[config.mk]
export PLATFORM = ihp-sg13g2
export DESIGN_NAME = univ_shift_reg_burst
export DESIGN_NICKNAME = d
export VERILOG_FILES = /design/src/rtl/univ_shift_reg_burst.sv
export SDC_FILE = /design/constraint.sdc
export NUM_CORES = 1
export LEC_CHECK = 0
export BUFFER_PORTS_ARGS = -buffer_cell sg13g2_buf_2
export CORE_UTILIZATION = 46
export CTS_BUF_LIST = sg13g2_buf_4
export CTS_CLUSTER_DIAMETER = 200
export DETAILED_ROUTE_END_ITERATION = 10
export PLACE_DENSITY = 0.77
export SYNTH_ARGS = -nofsm -noshare
export SYNTH_HDL_FRONTEND = slang
export SYNTH_SLANG_ARGS = --single-unit
[constraint.sdc]
create_clock -name clk -period 1.4 [get_ports clk]
set_clock_uncertainty 0.15 [all_clocks]
set_input_delay 0.21 -clock clk [delete_from_list [all_inputs] [get_ports clk]]
set_output_delay 0.21 -clock clk [all_outputs]
set_load 0.02 [all_outputs]
[src/rtl/univ_shift_reg_burst.sv]
`default_nettype none
// ============================================================================
// Module   : univ_shift_reg_burst
// Brief    : WIDTH-bit universal shift register with eight modes and an
//            autonomous multi-step shift/rotate burst engine.
// Revision : 1.0
// ============================================================================
module univ_shift_reg_burst #(
    parameter int WIDTH = 8,
    parameter int CNT_W = 4
) (
    input  logic             clk,
    input  logic             rst,
    input  logic             en,
    input  logic [2:0]       mode,
    input  logic             sin_l,
    input  logic             sin_r,
    input  logic [WIDTH-1:0] d,
    input  logic             start,
    input  logic [CNT_W-1:0] cnt,
    output logic [WIDTH-1:0] q,
    output logic             so_msb,
    output logic             so_lsb,
    output logic             busy,
    output logic             done
);

    localparam logic [2:0] c_MODE_HOLD  = 3'b000;
    localparam logic [2:0] c_MODE_SHR   = 3'b001;
    localparam logic [2:0] c_MODE_SHL   = 3'b010;
    localparam logic [2:0] c_MODE_LOAD  = 3'b011;
    localparam logic [2:0] c_MODE_ROTR  = 3'b100;
    localparam logic [2:0] c_MODE_ROTL  = 3'b101;
    localparam logic [2:0] c_MODE_ASHR  = 3'b110;
    localparam logic [2:0] c_MODE_CLEAR = 3'b111;

    localparam logic [CNT_W-1:0] c_CNT_ONE = CNT_W'(1);

    typedef enum logic [0:0] {
        IDLE  = 1'b0,
        BURST = 1'b1
    } state_t;

    state_t             state_q, state_d;
    logic [WIDTH-1:0]   shreg_q, shreg_d;
    logic [CNT_W-1:0]   cnt_q,   cnt_d;
    logic [2:0]         mode_q,  mode_d;
    logic               done_q,  done_d;

    function automatic logic [WIDTH-1:0] apply_op(
        input logic [2:0]       op,
        input logic [WIDTH-1:0] cur,
        input logic [WIDTH-1:0] ld,
        input logic             sl,
        input logic             sr
    );
        logic [WIDTH-1:0] res;
        res = cur;
        case (op)
            c_MODE_HOLD:  res = cur;
            c_MODE_SHR:   res = {sl, cur[WIDTH-1:1]};
            c_MODE_SHL:   res = {cur[WIDTH-2:0], sr};
            c_MODE_LOAD:  res = ld;
            c_MODE_ROTR:  res = {cur[0], cur[WIDTH-1:1]};
            c_MODE_ROTL:  res = {cur[WIDTH-2:0], cur[WIDTH-1]};
            c_MODE_ASHR:  res = {cur[WIDTH-1], cur[WIDTH-1:1]};
            c_MODE_CLEAR: res = '0;
            default:      res = cur;
        endcase
        return res;
    endfunction

    function automatic logic is_shift(input logic [2:0] op);
        return (op == c_MODE_SHR)  || (op == c_MODE_SHL) ||
               (op == c_MODE_ROTR) || (op == c_MODE_ROTL) ||
               (op == c_MODE_ASHR);
    endfunction

    always_ff @(posedge clk or negedge rst) begin
        if (!rst) begin
            state_q <= IDLE;
            shreg_q <= '0;
            cnt_q   <= '0;
            mode_q  <= c_MODE_HOLD;
            done_q  <= 1'b0;
        end else begin
            state_q <= state_d;
            shreg_q <= shreg_d;
            cnt_q   <= cnt_d;
            mode_q  <= mode_d;
            done_q  <= done_d;
        end
    end

    always_comb begin
        state_d = state_q;
        shreg_d = shreg_q;
        cnt_d   = cnt_q;
        mode_d  = mode_q;
        done_d  = 1'b0;
        case (state_q)
            IDLE: begin
                if (start && is_shift(mode)) begin
                    // q is left untouched on the accepting edge; steps begin next edge
                    if (cnt != '0) begin
                        mode_d  = mode;
                        cnt_d   = cnt;
                        state_d = BURST;
                    end else begin
                        done_d  = 1'b1;
                    end
                end else if (start || en) begin
                    shreg_d = apply_op(mode, shreg_q, d, sin_l, sin_r);
                end
            end
            BURST: begin
                shreg_d = apply_op(mode_q, shreg_q, d, sin_l, sin_r);
                cnt_d   = cnt_q - c_CNT_ONE;
                if (cnt_q == c_CNT_ONE) begin
                    state_d = IDLE;
                    done_d  = 1'b1;
                end
            end
            default: state_d = IDLE;
        endcase
    end

    assign q      = shreg_q;
    assign so_msb = shreg_q[WIDTH-1];
    assign so_lsb = shreg_q[0];
    assign busy   = (state_q == BURST);
    assign done   = done_q;

endmodule
`default_nettype wire
==> impl_metrics.csv, run 1 <==
group,metric,value,unit
run_status,result_of_the_run,"finished clean",
critical_path,crit_path_cell_trace,"buf_1 > inv_1 > mux4_1 > and3_1 > a21oi_1 > mux2_1",
timing,fmax,0.822,GHz
logic_synthesis,synth_seq_area_share,29.8,%
floorplan,top_level_ports,33,
final_layout,layout-drive-gt1-share,23.8,%
final_layout,num-fill-cells,354,
detailed_routing,route.antenna.remaining_nets,0,
floorplan,core-area,5840,um^2
clock_tree,cts-root-buf,"sg13g2_buf_4",
floorplan,floorplan.die.height,113,um
place,post-place-cells,236,
global_routing,overflow,0,
place,portBuffers,32,
timing,worstMarginPinSlew,0.306,ns
place,hpwl,4920,um
place,dp_slack,0.0555,ns
clock_tree,clock_latency,0.19,ns
clock_tree,path_clk_slew,0.04,ns
timing,final-max-slew-violation-count,0,
critical_path,rr_worst_depth,6,
floorplan,chipWidth,113,um
floorplan,rows,20,
final_layout,final_cell_count_no_fill,244,
logic_synthesis,area_of_the_mapped_netlist,2790,um^2
timing,finalWorstPathRequiredPeriod,1.22,ns
final_layout,area_growth,13.4,%
clock_tree,post-cts-setup-buffers,0,
timing,timing.final.setup_violations,0,
global_routing,grt_max_degree,9,
pwr,leakagePower,181,nW
detailed_routing,detailedRoute.firstPassIterationCount,4,
final_layout,antenna-diode-count,0,
logic_synthesis,ys_top_cells_by_count,"sg13g2_o21ai_1 (22), sg13g2_a221oi_1 (19), sg13g2_dfrbpq_1 (17), sg13g2_inv_1 (15), sg13g2_a21oi_1 (12)",
flow_run,drv.max_cap_violation_count,0,
critical_path,worst_ep_required_time,1.32,ns
critical_path,cp_slowest_stage_delay,0.27,ns
clock_tree,tritoncts,"done",
critical_path,kind_of_end_point_of_the_critical_path,"flip-flop",
logic_synthesis,netlist.area_leader.share,29.8,%
global_routing,grt_first_pass_wirelength,9950,um
clock_tree,clock_sinks,17,
global_routing,first_global_vias,1614,
global_routing,grt_usage,7.02,%
pwr,cellPowerDensity,946,nW/um^2
logic_synthesis,yosys.cell_types.count,35,
logic_synthesis,dominantRegCellSynth,"sg13g2_dfrbpq_1",
logic_synthesis,synthesis.nets,210,
critical_path,critPathKind,"reg -> reg",
floorplan,start_util,47.8,%
detailed_routing,wirelength_routed,6140,um
detailed_routing,routed-via-count,1599,
logic_synthesis,postSynthAreaPerCell,14.8,um^2
logic_synthesis,netlist_instances,189,
floorplan,floorplan.tapcells,0,
place,gp_congestion,0.467,
pwr,post-layout-total-power,2.99,mW
detailed_routing,via_per_inst,6.55,
final_layout,nets,264,
logic_synthesis,synth_largest_area_cell,"sg13g2_dfrbpq_1",
critical_path,startpoint_type,"flip-flop",
logic_synthesis,postSynthRegisterBits,17,
detailed_routing,detail_route.drc_violations,0,
critical_path,crit_path_top_delay_cell,"sg13g2_dfrbpq_1",
min_path,min_path_type,"in -> async",
clock_tree,htree_num_levels,2,
timing,fin_tns_setup,0,ns
detailed_routing,drt_first_iter_violations,195,
global_routing,antenna_found_initial,0,
critical_path,crit_arrival,1.14,ns
critical_path,critical_path_peak_fanout,8,
floorplan,design.die.area,12700,um^2
timing,period_share,86.9,%
logic_synthesis,yosysWarningCount,1,
clock_tree,cts_resized,0,
timing,rsz0062_at_grt,"false",
logic_synthesis,biggest_area_contributors_in_the_synthesized_netlist,"sg13g2_dfrbpq_1 (30%), sg13g2_a221oi_1 (9.9%), sg13g2_o21ai_1 (7.2%)",
detailed_routing,post_drt_wl_per_cell,25.2,um
timing,setup_slack,0.183,ns
clock_tree,cts.path.max_buffers,2,
timing,timing_hold_violations_final,0,
pwr,worst_case_vdd_ir_drop,11200,uV
logic_synthesis,yosys.cell_count.top_type,"sg13g2_o21ai_1",
clock_tree,cts_hold_buffers,0,
timing,relSlewSlack,87.8,%
clock_tree,cts_buffers,5,
timing,drv_fanout,0,
## state kept, by name (all words and copies together) (netlist names)
signal / count
mode_q: 3
busy: 1
q: 8
cnt_q: 4
done: 1
## metal layers
metal / routed length (um) / global-route usage [%] / vias to the layer above / share of wire [%]
Metal5: 0 / 0 / - / 0
Metal4: 401 / 0.0764 / 0 / 6.5
Metal2: 3130 / 18.5 / 706 / 51
Metal1: - / - / 821 / -
Metal3: 2610 / 10.5 / 72 / 43
## worst max-delay path, delay by kind of cell (launching register included)
family,cells,cell delay (ns)
AND/OR/NAND/NOR,1,0.13
AO/OA/AOI/OAI,1,0.04
flip-flops,1,0.27
buffers and inverters,2,0.25
multiplexers,2,0.26
## layout by cell type, fill, tap and decap left out, drive strengths merged
| master | synthesis | layout |
|---|---|---|
| o21ai | 22 | 22 |
| or4 | 1 | 1 |
| a21o | 4 | 4 |
| nand2b | 3 | 3 |
| nor2 | 7 | 7 |
| nor2b | 8 | 8 |
| inv | 15 | 18 |
| xnor2 | 1 | 1 |
| or2 | 3 | 3 |
| mux4 | 1 | 1 |
| nor4 | 1 | 1 |
| nand2 | 13 | 13 |
| buf | 16 | 68 |
| a221oi | 19 | 19 |
| or3 | 1 | 1 |
| mux2 | 13 | 13 |
| a21oi | 12 | 12 |
| nor3 | 7 | 7 |
| nand3 | 8 | 8 |
| xor2 | 1 | 1 |
| and3 | 1 | 1 |
| nand3b | 1 | 1 |
| a22oi | 10 | 10 |
| and2 | 4 | 4 |
| dfrbpq | 17 | 17 |
## kinds of logic (layout without fill, tap and decap cells)
| group | Yosys count | after routing | share of synthesized area (%) |
|---|---|---|---|
| DFF | 17 | 17 | 29.8 |
| muxes | 14 | 14 | 10.1 |
| and+or+nand+nor | 58 | 58 | 19.8 |
| xor gates and xnor gates | 2 | 2 | 1.04 |
| AOI/OAI and AO/OA | 67 | 67 | 26.6 |
| buffers and inverters | 31 | 86 | 12.6 |
## final timing paths
| check | from | endpoint | slack (ns) |
|---|---|---|---|
| worst min register to register | cnt_q[2] | cnt_q[2] | 0.19 |
| min in group clk | cnt[1] | cnt_q[1] | 0.04 |
| worst min-delay path | rst | done | 0.04 |
| max in group asynchronous | rst | mode_q[0] | 0.74 |
| worst max register to register | mode_q[2] | q[5] | 0.18 |
| worst max-delay path | mode_q[2] | q[5] | 0.18 |
## through the flow
stage               hold slack (ns)  cell area [um^2]  utilization, %
floorplan                     0.139              2790               -
global placement              0.176              3080            52.6
detailed placement            0.172              3080            52.6
CTS                          0.0360              3160            54.2
global route                 0.0319              3160            54.2
finish                       0.0394              3160            54.2
## layout make-up
| cell class | count | area, um^2 | share of cell area (%) |
|---|---|---|---|
| clock inverter | 3 | 16.3 | 0.516 |
| inverter | 15 | 81.6 | 2.58 |
| multi-input combinational | 141 | 1610 | 50.8 |
| clock buffer | 5 | 72.6 | 2.29 |
| sequential | 17 | 833 | 26.3 |
| timing repair buffer | 63 | 553 | 17.5 |
## where the power goes
part,internal [mW],switching [mW]
clock network,0.138,0.125
registers,1.00,0.221
logic,0.720,0.792
total,1.86,1.14
No activity file was read; power rests on OpenSTA's default activity.
==> inputs of run 2 (changes only) <==
Settings changed: CORE_UTILIZATION 46 to 30, PLACE_DENSITY 0.77 to 0.57.
==> run 2 against run 1 <==
- non-clock buffer count decreased by 3
- clock-buffer cell count unchanged
- clock power fell by 3%
- largest cell class unchanged
==> impl_metrics.csv, run 2 (synthesis results as in run 1) <==
group,metric,value,unit
global_routing,first_global_vias,1624,
clock_tree,tritoncts,"done",
detailed_routing,route.antenna.remaining_nets,0,
final_layout,largest_register_ffs,8,
timing,fmax,0.780,GHz
timing,period_share,91.5,%
detailed_routing,post_drt_wl_per_cell,27.8,um
detailed_routing,routed-via-count,1584,
floorplan,rows,25,
final_layout,area_growth,12.8,%
timing,drv_fanout,0,
critical_path,worstReg2RegEnd,"q[2]",
clock_tree,cts_buffers,5,
clock_tree,cts.path.max_buffers,2,
detailed_routing,detailedRoute.firstPassIterationCount,4,
timing,fin_tns_setup,0,ns
critical_path,startpoint_type,"flip-flop",
run_status,result_of_the_run,"finished clean",
final_layout,num-fill-cells,624,
final_layout,nets,261,
timing,timing_hold_violations_final,0,
clock_tree,cts_resized,0,
critical_path,rr_worst_depth,6,
critical_path,critical_path.most_common_cell,"sg13g2_o21ai_1",
pwr,cellPowerDensity,952,nW/um^2
min_path,worstHoldStart,"cnt[1]",
pwr,leakagePower,380,nW
place,portBuffers,32,
critical_path,cp_slowest_stage_delay,0.28,ns
timing,rsz0062_at_grt,"false",
critical_path,crit_arrival,1.20,ns
global_routing,overflow,0,
timing,worstMarginPinSlew,0.307,ns
critical_path,kind_of_end_point_of_the_critical_path,"flip-flop",
critical_path,critPathKind,"reg -> reg",
detailed_routing,via_per_inst,6.57,
detailed_routing,drt_first_iter_violations,136,
floorplan,design.die.area,17300,um^2
min_path,whs_path_depth,3,
global_routing,grt_usage,5.49,%
clock_tree,post-cts-setup-buffers,0,
clock_tree,path_clk_slew,0.04,ns
timing,final-max-slew-violation-count,0,
min_path,timing.hold.worst_endpoint,"cnt_q[1]",
critical_path,worst_ep_required_time,1.32,ns
timing,relSlewSlack,87.8,%
critical_path,crit_path_cell_trace,"inv_1 > nand2_1 > mux2_2 > buf_1 > o21ai_1 > o21ai_1",
place,hpwl,5400,um
floorplan,floorplan.tapcells,0,
timing,timing.final.setup_violations,0,
flow_run,drv.max_cap_violation_count,0,
critical_path,crit-reg2reg-launch,"mode_q[0]",
final_layout,layout.cells.most_common,"sg13g2_buf_2",
floorplan,top_level_ports,33,
floorplan,floorplan.die.height,131,um
floorplan,chipWidth,131,um
clock_tree,htree_num_levels,2,
global_routing,grt_max_degree,9,
critical_path,critical_path_peak_fanout,8,
detailed_routing,wirelength_routed,6690,um
pwr,worst_case_vdd_ir_drop,4910,uV
critical_path,crit_path_top_delay_cell,"sg13g2_dfrbpq_1",
clock_tree,clock_sinks,17,
global_routing,grt_first_pass_wirelength,10700,um
final_layout,antenna-diode-count,0,
final_layout,final_cell_count_no_fill,241,
floorplan,start_util,30.8,%
place,placedInstanceArea,3060,um^2
min_path,min_path_type,"in -> reg",
detailed_routing,detail_route.drc_violations,0,
clock_tree,cts-root-buf,"sg13g2_buf_4",
clock_tree,clock_latency,0.18,ns
final_layout,layout-drive-gt1-share,24.1,%
global_routing,antenna_found_initial,0,
final_layout,stdcell_area,3150,um^2
place,post-place-cells,233,
place,gp_congestion,0.471,
timing,finalWorstPathRequiredPeriod,1.28,ns
final_layout,top_library_cells_by_usage_in_the_layout_fill_and_taps_aside,"sg13g2_buf_2 (34), sg13g2_buf_1 (23), sg13g2_o21ai_1 (22)",
floorplan,core-area,9070,um^2
critical_path,internal_reg_to_reg_setup_slack,0.12,ns
clock_tree,cts_hold_buffers,0,
-- run 2: changes by cell type in the layout (fill, tap and decap cells not counted) --
| cell | before | now |
|---|---|---|
| sg13g2_buf_2 | 35 | 34 |
| sg13g2_buf_4 | 5 | 6 |
| sg13g2_buf_1 | 26 | 23 |
-- run 2: per-layer routing --
| metal | up-vias | global-route usage (%) | routed length (um) |
|---|---|---|---|
| Metal1 | 812 | - | - |
| Metal2 | 718 | 14.3 | 3450 |
| Metal3 | 54 | 8.38 | 2910 |
| Metal4 | 0 | 0 | 337 |
| Metal5 | - | 0 | 0 |
-- run 2: power breakdown --
group	switching, mW	total [mW]	internal [mW]
clock network	0.116	0.254	0.137
registers	0.232	1.23	1.00
logic	0.790	1.51	0.720
total	1.14	3.00	1.86
-- run 2: metrics by stage --
stage	setup slack [ns]	utilization [%]	hold WS [ns]	total power, mW
final	0.119	34.7	0.0373	3.00
after global routing	0.0176	34.7	0.0349	3.23
after CTS	0.129	34.7	0.0296	3.01
after detailed placement	0.0395	33.7	0.158	2.75
after global placement	0.0379	33.7	0.157	2.76
after floorplan	0.297	-	0.139	2.29
-- run 2: final cells by class --
cell class              count  area (um^2)  share of cell area (%)
multi-input cells         141         1610                    51.1
inverters                  15         81.6                    2.59
clock buffers               5         72.6                    2.31
flip-flops and latches     17          833                    26.5
repair buffers             60          537                    17.1
clock inverters             3         16.3                   0.519
-- run 2: worst max-delay path by stage --
stage / from / end / slack [ns] / depth (start not counted)
floorplan: mode[0] / mode_q[1] / 0.30 / 5
global placement: mode[1] / q[2] / 0.04 / 8
detailed placement: mode[1] / q[2] / 0.04 / 8
CTS: mode_q[2] / q[5] / 0.13 / 6
global route: mode_q[2] / q[5] / 0.02 / 6
finish: mode_q[0] / q[2] / 0.12 / 6
-- run 2: critical path, delay by kind of cell (launching register included) --
kind,cells,cell delay [ns]
mux,1,0.21
buf+inv,2,0.34
compound gates,2,0.12
flops,1,0.28
simple gates,1,0.09
==> inputs of run 3 (changes only) <==
Settings changed: PLACE_DENSITY 0.57 to unset.
==> run 3 against run 2 <==
- first-iteration DRC count grew 7.4%
- fmax is 3.4% higher
- core utilization did not move
- sequential power about the same
- non-clock buffer count grew 1
- worst hold slack worse by 0.00078 ns
==> impl_metrics.csv, run 3 (synthesis results as in run 1) <==
group,metric,value,unit
run_status,result_of_the_run,"finished clean",
timing,fmax,0.807,GHz
clock_tree,cts-root-buf,"sg13g2_buf_4",
clock_tree,htree_num_levels,2,
place,gp_congestion,0.494,
floorplan,design.die.area,17300,um^2
timing,timing.final.setup_violations,0,
critical_path,critPathKind,"reg -> reg",
min_path,min_path_type,"in -> reg",
timing,rsz0062_at_grt,"false",
timing,setup_slack,0.161,ns
global_routing,antenna_found_initial,0,
timing,finalWorstPathRequiredPeriod,1.24,ns
detailed_routing,detail_route.drc_violations,0,
timing,drv_fanout,0,
floorplan,core-area,9070,um^2
clock_tree,cts.path.max_buffers,2,
clock_tree,clock_latency,0.19,ns
critical_path,cp_slowest_stage_delay,0.20,ns
clock_tree,post-cts-setup-buffers,0,
place,dp_slack,0.0625,ns
pwr,cellPowerDensity,944,nW/um^2
detailed_routing,metal3_length,2800,um
floorplan,floorplan.die.height,131,um
final_layout,area_growth,12.8,%
floorplan,floorplan.tapcells,0,
final_layout,final_cell_count_no_fill,242,
global_routing,grt_first_pass_wirelength,9800,um
floorplan,rows,25,
final_layout,layout.cells.most_common,"sg13g2_buf_2",
place,post-place-cells,234,
global_routing,grt_max_degree,9,
final_layout,nets,262,
place,portBuffers,32,
critical_path,crit_arrival,1.16,ns
global_routing,grt_usage,5.10,%
detailed_routing,routed-wl-metal4,190,um
clock_tree,cts_hold_buffers,0,
clock_tree,cts_resized,0,
timing,fin_tns_setup,0,ns
detailed_routing,detailedRoute.firstPassIterationCount,4,
detailed_routing,drt_first_iter_violations,146,
detailed_routing,via_per_inst,6.63,
detailed_routing,post_drt_wl_per_cell,26.3,um
critical_path,crit_path_cell_trace,"buf_2 > buf_1 > nand2_1 > mux4_1 > and3_1 > a21oi_1 > mux2_1",
pwr,leakagePower,379,nW
critical_path,startpoint_type,"flip-flop",
final_layout,antenna-diode-count,0,
clock_tree,clock_sinks,17,
floorplan,start_util,30.8,%
pwr,worst_case_vdd_ir_drop,7620,uV
floorplan,chipWidth,131,um
timing,relSlewSlack,88.2,%
clock_tree,tritoncts,"done",
flow_run,drv.max_cap_violation_count,0,
clock_tree,cts_buffers,5,
final_layout,largest_register_ffs,8,
global_routing,first_global_vias,1513,
timing,worstMarginPinSlew,0.295,ns
global_routing,overflow,0,
final_layout,top_library_cells_by_usage_in_the_layout_fill_and_taps_aside,"sg13g2_buf_2 (34), sg13g2_buf_1 (25), sg13g2_o21ai_1 (22)",
critical_path,crit_path_top_delay_cell,"sg13g2_dfrbpq_1",
timing,final-max-slew-violation-count,0,
detailed_routing,routed-via-count,1605,
timing,timing_hold_violations_final,0,
detailed_routing,wl_metal2,3380,um
critical_path,kind_of_end_point_of_the_critical_path,"flip-flop",
detailed_routing,wirelength_routed,6360,um
timing,period_share,88.5,%
critical_path,critical_path_peak_fanout,7,
floorplan,top_level_ports,33,
place,hpwl,5110,um
detailed_routing,route.antenna.remaining_nets,0,
clock_tree,path_clk_slew,0.04,ns
final_layout,layout-drive-gt1-share,23.6,%
critical_path,worst_ep_required_time,1.32,ns
==> run 3: changes by cell type in the layout (fill, tap and decap cells not counted), sizes merged <==
cell,previous run,this run
buf,65,66
==> run 3: worst max-delay path, delay by kind of cell (launching register included) <==
kind / cells / cell delay (ns)
AO/OA/AOI/OAI: 1 / 0.07
buffers and inverters: 2 / 0.26
flip-flops: 1 / 0.20
multiplexers: 2 / 0.30
AND/OR/NAND/NOR: 2 / 0.15
==> run 3: layout make-up <==
cell class	instances	area, um^2
flip-flops and latches	17	833
multi-input cells	141	1610
inverters	15	81.6
repair buffers	61	537
fillers	630	5920
clock inverters	3	16.3
clock buffers	5	72.6
==> run 3: metal layers <==
metal | track usage [%] | share of wire, % | up-vias
Metal1 | - | - | 819
Metal2 | 13.6 | 53 | 741
Metal3 | 7.55 | 44 | 45
Metal4 | 0 | 3.0 | 0
Metal5 | 0 | 0 | -
==> run 3: final timing paths <==
path | from | endpoint | slack, ns | depth (start not counted)
max | mode_q[1] | q[5] | 0.16 | 7
min | cnt[3] | cnt_q[3] | 0.04 | 3
max reg2reg | mode_q[1] | q[5] | 0.16 | 7
min reg2reg | cnt_q[2] | cnt_q[2] | 0.17 | 2
max in group asynchronous | rst | q[6] | 0.73 | 2
min in group asynchronous | rst | cnt_q[3] | 0.08 | 1
==> run 3: power breakdown <==
part / total (mW) / switching [mW] / internal (mW)
clock: 0.260 / 0.122 / 0.138
combinational: 1.50 / 0.794 / 0.709
sequential: 1.21 / 0.211 / 1.00
==> run 3: through the flow <==
step	power, mW	hold slack [ns]	area (um^2)	utilization (%)
3_3_place_gp	2.71	0.155	3060	33.7
3_5_place_dp	2.71	0.165	3060	33.7
2_1_floorplan	2.29	0.139	2790	-
4_1_cts	2.98	0.0298	3150	34.7
6_report	2.97	0.0365	3150	34.7
5_1_grt	3.18	0.0291	3150	34.7
